<file path="src/rtl/rv32i_instruction_fetch.sv">
// RV32I fetch stage: holds the PC, issues credit-limited in-order imem requests and
// buffers {pc, instruction} pairs for decode; a redirect flushes and drops stale responses.
module rv32i_instruction_fetch #(
    parameter logic [31:0] RESET_PC   = 32'h0000_0000,
    parameter int unsigned FIFO_DEPTH = 2
) (
    input  logic        clk,
    input  logic        rst,
    output logic        imem_req_valid,
    input  logic        imem_req_ready,
    output logic [31:0] imem_req_addr,
    input  logic        imem_rsp_valid,
    input  logic [31:0] imem_rsp_data,
    input  logic        redirect_valid,
    input  logic [31:0] redirect_pc,
    output logic        if_valid,
    input  logic        if_ready,
    output logic [31:0] if_instruction,
    output logic [31:0] if_pc
);
    localparam int unsigned AW = (FIFO_DEPTH > 1) ? $clog2(FIFO_DEPTH) : 1;
    localparam int unsigned CW = AW + 1;
    localparam logic [CW-1:0] CNT_ONE = CW'(1);
    localparam logic [CW-1:0] DEPTH_C = CW'(FIFO_DEPTH);
    localparam logic [AW-1:0] PTR_ONE = AW'(1);

    typedef enum logic [1:0] {BOOT, RUN, DRAIN} state_e;

    state_e        state_q, state_d;
    logic [31:0]   fetch_pc_q, fetch_pc_d, rsp_pc_q, rsp_pc_d;
    logic [CW-1:0] outstanding_q, outstanding_d, drop_cnt_q, drop_cnt_d;
    logic [CW-1:0] count_q, count_d;
    logic [AW-1:0] rd_ptr_q, rd_ptr_d, wr_ptr_q, wr_ptr_d;
    logic [FIFO_DEPTH-1:0][31:0] buf_instr_q, buf_pc_q;

    logic          pop, push, req_fire;
    logic [CW-1:0] credit_used;
    logic [31:0]   redirect_tgt;
    logic          unused_redirect_lsb;

    assign redirect_tgt        = {redirect_pc[31:2], 2'b00};
    assign unused_redirect_lsb = ^redirect_pc[1:0];

    assign if_valid       = (count_q != '0);
    assign pop            = if_valid && if_ready;
    assign if_instruction = if_valid ? buf_instr_q[rd_ptr_q] : 32'h0;
    assign if_pc          = if_valid ? buf_pc_q[rd_ptr_q] : 32'h0;

    // A slot freed by this cycle's pop counts as credit, so back-to-back fetch is
    // sustained at depth 2; credit never shrinks without an accept, so a pending
    // request stays asserted until taken.
    assign credit_used    = outstanding_q + count_q - (pop ? CNT_ONE : '0);
    assign imem_req_valid = (state_q != BOOT) && !redirect_valid && (credit_used < DEPTH_C);
    assign imem_req_addr  = fetch_pc_q;
    assign req_fire       = imem_req_valid && imem_req_ready;
    assign push           = imem_rsp_valid && !redirect_valid && (drop_cnt_q == '0);

    always_comb begin
        state_d       = state_q;
        fetch_pc_d    = fetch_pc_q;
        rsp_pc_d      = rsp_pc_q;
        outstanding_d = outstanding_q;
        drop_cnt_d    = drop_cnt_q;
        count_d       = count_q;
        rd_ptr_d      = rd_ptr_q;
        wr_ptr_d      = wr_ptr_q;
        if (req_fire) begin
            outstanding_d = outstanding_d + CNT_ONE;
            fetch_pc_d    = fetch_pc_q + 32'd4;
        end
        if (imem_rsp_valid)
            outstanding_d = outstanding_d - CNT_ONE;
        if (redirect_valid) begin
            // Everything still in flight after this cycle belongs to the old stream.
            fetch_pc_d = redirect_tgt;
            rsp_pc_d   = redirect_tgt;
            drop_cnt_d = outstanding_d;
            count_d    = '0;
            rd_ptr_d   = '0;
            wr_ptr_d   = '0;
            state_d    = (outstanding_d != '0) ? DRAIN : RUN;
        end else begin
            if (imem_rsp_valid) begin
                if (drop_cnt_q != '0) drop_cnt_d = drop_cnt_q - CNT_ONE;
                else                  rsp_pc_d   = rsp_pc_q + 32'd4;
            end
            if (push) wr_ptr_d = wr_ptr_q + PTR_ONE;
            if (pop)  rd_ptr_d = rd_ptr_q + PTR_ONE;
            if (push && !pop)      count_d = count_q + CNT_ONE;
            else if (!push && pop) count_d = count_q - CNT_ONE;
            case (state_q)
                BOOT:    state_d = RUN;
                DRAIN:   if (drop_cnt_d == '0) state_d = RUN;
                default: state_d = state_q;
            endcase
        end
    end

    always_ff @(posedge clk or posedge rst) begin
        if (rst) begin
            state_q       <= BOOT;
            fetch_pc_q    <= RESET_PC;
            rsp_pc_q      <= RESET_PC;
            outstanding_q <= '0;
            drop_cnt_q    <= '0;
            count_q       <= '0;
            rd_ptr_q      <= '0;
            wr_ptr_q      <= '0;
        end else begin
            state_q       <= state_d;
            fetch_pc_q    <= fetch_pc_d;
            rsp_pc_q      <= rsp_pc_d;
            outstanding_q <= outstanding_d;
            drop_cnt_q    <= drop_cnt_d;
            count_q       <= count_d;
            rd_ptr_q      <= rd_ptr_d;
            wr_ptr_q      <= wr_ptr_d;
        end
    end

    always_ff @(posedge clk) begin
        if (push) begin
            buf_instr_q[wr_ptr_q] <= imem_rsp_data;
            buf_pc_q[wr_ptr_q]    <= rsp_pc_q;
        end
    end

    assert property (@(posedge clk) disable iff (rst) !(push && !pop && (count_q == DEPTH_C)));

endmodule

</file>
<file path="config.mk">
export PLATFORM = asap7
export DESIGN_NAME = rv32i_instruction_fetch
export DESIGN_NICKNAME = d
export VERILOG_FILES = /design/src/rtl/rv32i_instruction_fetch.sv
export SDC_FILE = /design/constraint.sdc
export NUM_CORES = 1
export LEC_CHECK = 0
export ABC_AREA = 1
export BUFFER_PORTS_ARGS = -buffer_cell BUFx4_ASAP7_75t_R
export CAP_MARGIN = 30
export CORE_ASPECT_RATIO = 0.6
export CORE_MARGIN = 2.5
export CORE_UTILIZATION = 60
export CORNER = BC
export CTS_CLUSTER_DIAMETER = 30
export DETAILED_ROUTE_END_ITERATION = 10
export GPL_ROUTABILITY_DRIVEN = 0
export GPL_TIMING_DRIVEN = 0
export PLACE_DENSITY = 0.84
export SLEW_MARGIN = 15
export SYNTH_ARGS = -nofsm -noshare
export SYNTH_HDL_FRONTEND = slang
export SYNTH_SLANG_ARGS = --single-unit
</file>
<file path="constraint.sdc">
# times in ps, capacitances in fF
create_clock -name clk -period 340 [get_ports clk]
set_clock_uncertainty 10 [all_clocks]
set_input_delay 68 -clock clk [delete_from_list [all_inputs] [get_ports clk]]
set_output_delay 68 -clock clk [all_outputs]
set_load 10 [all_outputs]
</file>
==> impl_metrics.json, run 1 <==
{
  "worstPathCellList": "BUFx6f, AND2x2, BUFx2, AO21x1, AOI21x1, BUFx4",
  "fin_crit_ps": 328,
  "cp-start-kind": "register",
  "final_util_pct": 74.9,
  "path_clk_slew_ps": 14,
  "finalWorstSetupSlack_ps": 11.7,
  "yosys-top-cells-area": "DFFHQNx1 25%, DFFASRHQNx1 18%, AO21x1 15%, NOR2x1 10%, AOI21x1 6.1%",
  "first_global_vias": 9884,
  "crit_type": "reg -> out",
  "stdcell_area_um2": 174,
  "clock.fmax_mhz": 3050,
  "numCtsBuffers": 17,
  "ys_ff_latch": 194,
  "num_rows": 43,
  "nNetsFinal": 1422,
  "drv_cap": 0,
  "synth_flop_cell": "DFFHQNx1",
  "finalMaxSlewViolations": 0,
  "tritoncts": "built",
  "clkSinkCount": 194,
  "outcome": "finished, final reports clean",
  "cp_data_required_time_ps": 262,
  "routed_wl_um": 3540,
  "hold_violations": 0,
  "path_max_fanout": 10,
  "numPortBuffers": 159,
  "min_period_over_period_pct": 96.6,
  "synth_cell_type_count": 37,
  "critPathMaxStageDelay_ps": 43,
  "synth_top_area_share_pct": 24.8,
  "chipHeight_um": 17.1,
  "p_per_area_nw_per_um2": 30100,
  "htree_num_levels": 4,
  "vias": 11200,
  "dp_worst_setup_slack_ps": 49.4,
  "ff_latch_area_um2": 62.7,
  "fp.coreArea_um2": 233,
  "start_util_pct": 62.6,
  "dpl-instance-area_um2": 168,
  "syn_to_final_growth_pct": 19.6,
  "post-place-cells": 1419,
  "cpMaxStageDelayCell": "DFFASRHQNx1",
  "cts_setup_buffers": 0,
  "synthCells": 1100,
  "dr.pass1.iters": 4,
  "die_area_um2": 429,
  "async_reset_ff_share_pct": 36.1,
  "insertion_delay_ps": 64,
  "cp-end-kind": "output port",
  "rsz0062_at_grt": "no",
  "place_hpwl_um": 2790,
  "ant_nets": 0,
  "arrival_ps": 250,
  "drive_gt1_share_pct": 27.5,
  "irDropWorstVdd_mv": 18.3,
  "fillerInstances": 1266,
  "grt_usage_pct": 9.83,
  "synth.cell_area_um2": 146,
  "ys_seq_area_share_pct": 43.1,
  "setup_viol": 0,
  "tns_ps": 0,
  "io-pin-count": 168,
  "die_w_um": 25.1,
  "grt_overflow_total": 0,
  "cts_hold_buf": 0,
  "r2r_cells": 9,
  "multi_input_area_um2": 73.1,
  "ys_warn_count": 1,
  "grt_pass1_wl_um": 5380,
  "ctsLongestPathBuffers": 2,
  "final-instance-count-excl-fill": 1451,
  "drtIter0Drc": 244,
  "diodes": 0,
  "post-synth-top-count-cell": "AO21x1",
  "hp-class": "in -> async",
  "worst-slew-pin-transition_ps": 54.0,
  "wl_per_cell_um": 2.44,
  "synth_commonest_cells": "242 x AO21x1, 169 x NOR2x1, 124 x DFFHQNx1, 90 x INVx1, 76 x AOI21x1",
  "avgSynthCellArea_um2": 0.132,
  "yosys.area.top_type": "DFFHQNx1",
  "relSlewSlack_pct": 83.1,
  "via_per_inst": 7.69,
  "cellLeakagePower_nw": 95.0,
  "drcViolationCount": 0,
  "grt_max_degree": 37,
  "root_buffer": "BUFx4"
}
[power breakdown]
part / switching (mW) / internal, mW
Sequential: 0.304 / 1.47
Combinational: 1.57 / 1.10
Clock: 0.319 / 0.471
Total: 2.19 / 3.05
[timing repair]
item                       CTS  global route
setup endpoints to repair   26             5
pin swaps                    0             0
gates resized for setup      1             1
[per-layer routing]
layer | vias up | GRT usage (%) | wire, um
M7 | - | 0 | 0
M6 | 0 | 0 | 0
M5 | 2 | 3.26 | 198
M4 | 169 | 4.19 | 505
M3 | 913 | 17.4 | 1530
M2 | 5979 | 23.4 | 1310
M1 | 4089 | - | -
[worst paths after layout]
check / start / slack (ps) / to
setup / recovery: count_q[0] / 12 / if_pc[21]
hold / removal: rst / 5 / imem_req_addr[3]
setup reg to reg: imem_req_addr[2] / 66 / imem_req_addr[26]
hold reg to reg: rsp_pc_q[31] / 32 / rsp_pc_q[31]
max in group asynchronous: rst / 232 / imem_req_addr[23]
min in group clk: imem_rsp_data[29] / 12 / buf_instr_q[29]
[worst max-delay path: cells and delay by family (launching register included)]
kind	cells	cell delay, ps
flip-flops	1	43
AO/OA/AOI/OAI	2	33
buffers and inverters	3	76
AND/OR/NAND/NOR	1	27
[stage by stage]
stage	power, mW	hold slack, ps
finish	5.24	5.28
global route	5.39	2.31
CTS	5.25	4.92
detailed placement	4.47	31.8
global placement	4.45	32.1
floorplan	3.92	30.4
[logic make-up after synthesis]
family / Yosys count / synth area share (%)
and+or+nand+nor: 302 / 18.9
AOI/OAI and AO/OA: 405 / 27.9
buffers and inverters: 166 / 6.68
DFF: 194 / 43.1
other: 2 / 0.0601
xor gates and xnor gates: 31 / 3.42
[cells in the final DEF (no fill, tap or decap), types with 5 or more instances in the layout]
cell         count
AND2x2          35
AND3x1          19
AND4x1           7
AO21x1         242
AO221x1         21
AOI21x1         76
BUFx10          16
BUFx2           64
BUFx4          162
DFFASRHQNx1     70
DFFHQNx1       124
INVx1           88
INVx2            7
INVx3            5
NAND2x1         48
NAND3x1          5
NOR2x1         169
OA211x2          7
OA21x2          23
OAI21x1         30
OR4x1            6
TIEHIx1         70
XOR2x2          28
[cell type report]
class,instances,area share (%)
flip-flops and latches,194,36.0
well taps,86,1.44
multi-input cells,738,42.0
inverters,96,2.49
clock inverters,5,0.209
clock buffers,27,3.24
tie cells,74,1.86
repair buffers,161,9.68
plain buffers,70,3.11
[sequential cells by signal (all words and copies together), names as in the netlist]
signal and flops:
buf_instr_q 64, buf_pc_q 60, count_q 2, drop_cnt_q 2, imem_req_addr 30, outstanding_q 2, rd_ptr_q 1, rsp_pc_q 30
state_q 2, wr_ptr_q 1
Note: power is estimated with default switching activity, not from simulation.
==> inputs of run 2 (changes only) <==
Settings changed: ABC_AREA 1 to not set, PLACE_DENSITY 0.84 to 0.85.
==> impl_metrics.json, run 2 <==
{
  "cts_setup_buffers": 0,
  "nNetsFinal": 1381,
  "crit_start": "count_q[0]",
  "async_reset_ff_share_pct": 36.1,
  "worst-slew-pin-transition_ps": 62.8,
  "reg_top3": "buf_instr_q (64), buf_pc_q (60)",
  "reg2reg_from": "rsp_pc_q[3]",
  "outcome": "finished, final reports clean",
  "finalPower_mw": 4.10,
  "finalWorstSetupSlack_ps": 15.8,
  "hp-class": "in -> reg",
  "tritoncts": "built",
  "r2r_end": "rsp_pc_q[30]",
  "chipHeight_um": 16.8,
  "synth_commonest_cells": "135 x AO21x1, 124 x DFFHQNx1, 110 x INVx1, 100 x NAND2x1, 80 x BUFx2",
  "place_hpwl_um": 2660,
  "grt_overflow_total": 0,
  "yosys.area.top_type": "DFFHQNx1",
  "p_per_area_nw_per_um2": 24500,
  "dp_worst_setup_slack_ps": 44.1,
  "die_area_um2": 416,
  "insertion_delay_ps": 65,
  "hold_violations": 0,
  "io-pin-count": 168,
  "diodes": 0,
  "setup_viol": 0,
  "layout_common_cells": "159 x BUFx4, 135 x AO21x1, 124 x DFFHQNx1",
  "numCtsBuffers": 17,
  "hold_end": "rsp_pc_q[15]",
  "final_util_pct": 73.3,
  "post-synth-top-count-cell": "AO21x1",
  "ys_seq_area_share_pct": 44.7,
  "path_clk_slew_ps": 14,
  "cp_data_required_time_ps": 262,
  "routed_wl_um": 3400,
  "drv_cap": 0,
  "relSlewSlack_pct": 80.4,
  "grt_pass1_wl_um": 5080,
  "tns_ps": 0,
  "grt_usage_pct": 9.55,
  "cp_num_buf_inv": 3,
  "ant_nets": 0,
  "crit_family": "buffers and inverters",
  "ys_ff_latch": 194,
  "synth.cell_area_um2": 140,
  "finalMaxSlewViolations": 0,
  "yosys-top-cells-area": "DFFHQNx1 26%, DFFASRHQNx1 19%, AO21x1 8.4%, NAND2x1 6.2%, OA211x2 5.2%",
  "first_global_vias": 9244,
  "clkSinkCount": 194,
  "cp-end-kind": "output port",
  "drcViolationCount": 0,
  "fin_crit_ps": 324,
  "ys_warn_count": 1,
  "synth_top_area_share_pct": 25.8,
  "numPortBuffers": 158,
  "avgSynthCellArea_um2": 0.132,
  "drive_gt1_share_pct": 36.3,
  "vias": 10800,
  "cpMaxStageDelayCell": "DFFASRHQNx1",
  "num_rows": 43,
  "postCtsResizedCells": 0,
  "die_w_um": 24.7,
  "ctsLongestPathBuffers": 2,
  "grt_max_degree": 36,
  "r2r_slack_ps": 43,
  "largest_register_ffs": 64,
  "critPathMaxStageDelay_ps": 39,
  "cp-start-kind": "register",
  "hp-start": "redirect_pc[15]",
  "worstHoldPathCells": 2,
  "dr.pass1.iters": 3,
  "wl_per_cell_um": 2.41,
  "min_period_over_period_pct": 95.3,
  "clock.fmax_mhz": 3080,
  "synthCells": 1059,
  "rsz0062_at_grt": "no",
  "synth_cell_type_count": 32,
  "hold_slack_ps": 11.0,
  "largest_register": "buf_instr_q",
  "via_per_inst": 7.64,
  "arrival_ps": 246,
  "path_max_fanout": 10,
  "root_buffer": "BUFx4",
  "htree_num_levels": 4,
  "irDropWorstVdd_mv": 7.60,
  "start_util_pct": 61.4,
  "fp.coreArea_um2": 228,
  "path_common_cell": "BUFx2",
  "layout_commonest_cell": "BUFx4",
  "worstPathCellList": "BUFx2, NAND2x1, BUFx2, OA211x2, BUFx4",
  "cellLeakagePower_nw": 99.5,
  "drtIter0Drc": 305,
  "synth_flop_cell": "DFFHQNx1",
  "r2r_cells": 7,
  "crit_type": "reg -> out",
  "syn_to_final_growth_pct": 19.3
}
run 2: cell count changes after synthesis, sizes merged, moves of 12 or more:
cell	delta
AND2	+26
AND3	+28
AO21	-106
AO221	-12
AO32	+15
AOI21	-44
INV	+14
NAND2	+49
NOR2	-125
OA21	+13
OA211	+56
OAI21	-16
OR3	+33
OR4	+12
run 2: cell families after synthesis:
family | Yosys count | share of synthesized area [%]
compound gates | 310 | 23.0
xor+xnor | 30 | 3.43
buf+inv | 191 | 7.66
flops | 194 | 44.7
other cells | 2 | 0.0624
simple gates | 332 | 21.1
run 2: how the worst max path moves through the flow:
| stage | end | cells past startpoint |
|---|---|---|
| floorplan | rsp_pc_q[30] | 8 |
| global placement | rsp_pc_q[30] | 8 |
| detailed placement | rsp_pc_q[30] | 8 |
| CTS | if_pc[27] | 5 |
| global route | if_pc[27] | 5 |
| finish | if_pc[27] | 5 |
run 2: layer usage:
metal	track usage, %	wire [um]	vias up
M1	-	-	3996
M2	22.8	1250	5791
M3	16.7	1460	832
M4	4.20	508	153
M5	3.32	177	2
M6	0	0	0
M7	0	0	-
run 2: layout make-up:
cell class | count | area (um^2)
clock buffer | 25 | 4.08
tie | 74 | 3.24
fill | 1250 | 61.0
tap | 86 | 2.51
clock inverter | 7 | 0.496
multi-input combinational | 672 | 66.6
timing repair buffer | 161 | 16.8
inverter | 110 | 4.83
buffer | 81 | 5.92
sequential | 194 | 62.7
run 2: repair_timing:
item	CTS	global route
endpoints found under the hold margin	0	2
hold buffers	0	1
setup endpoints to repair	0	0
run 2: stage by stage:
step / cell area, um^2 / std cells
after global routing: 167 / 1410
after CTS: 167 / 1409
after detailed placement: 163 / 1377
final: 167 / 1410
after global placement: 162 / 1375
after floorplan: 143 / 1131
run 2: worst reg2reg max path, stage delays in order, from the launching register on:
cell and delay (ps):
DFFASRHQNx1 62, OR5x1 49, OR4x1 32, BUFx3 21, OR4x1 40, OR4x1 32, XOR2x2 25, AO21x2 15
run 2: report_power, final:
part | internal, mW | switching (mW)
Sequential | 1.39 | 0.228
Combinational | 0.825 | 1.02
Clock | 0.328 | 0.308
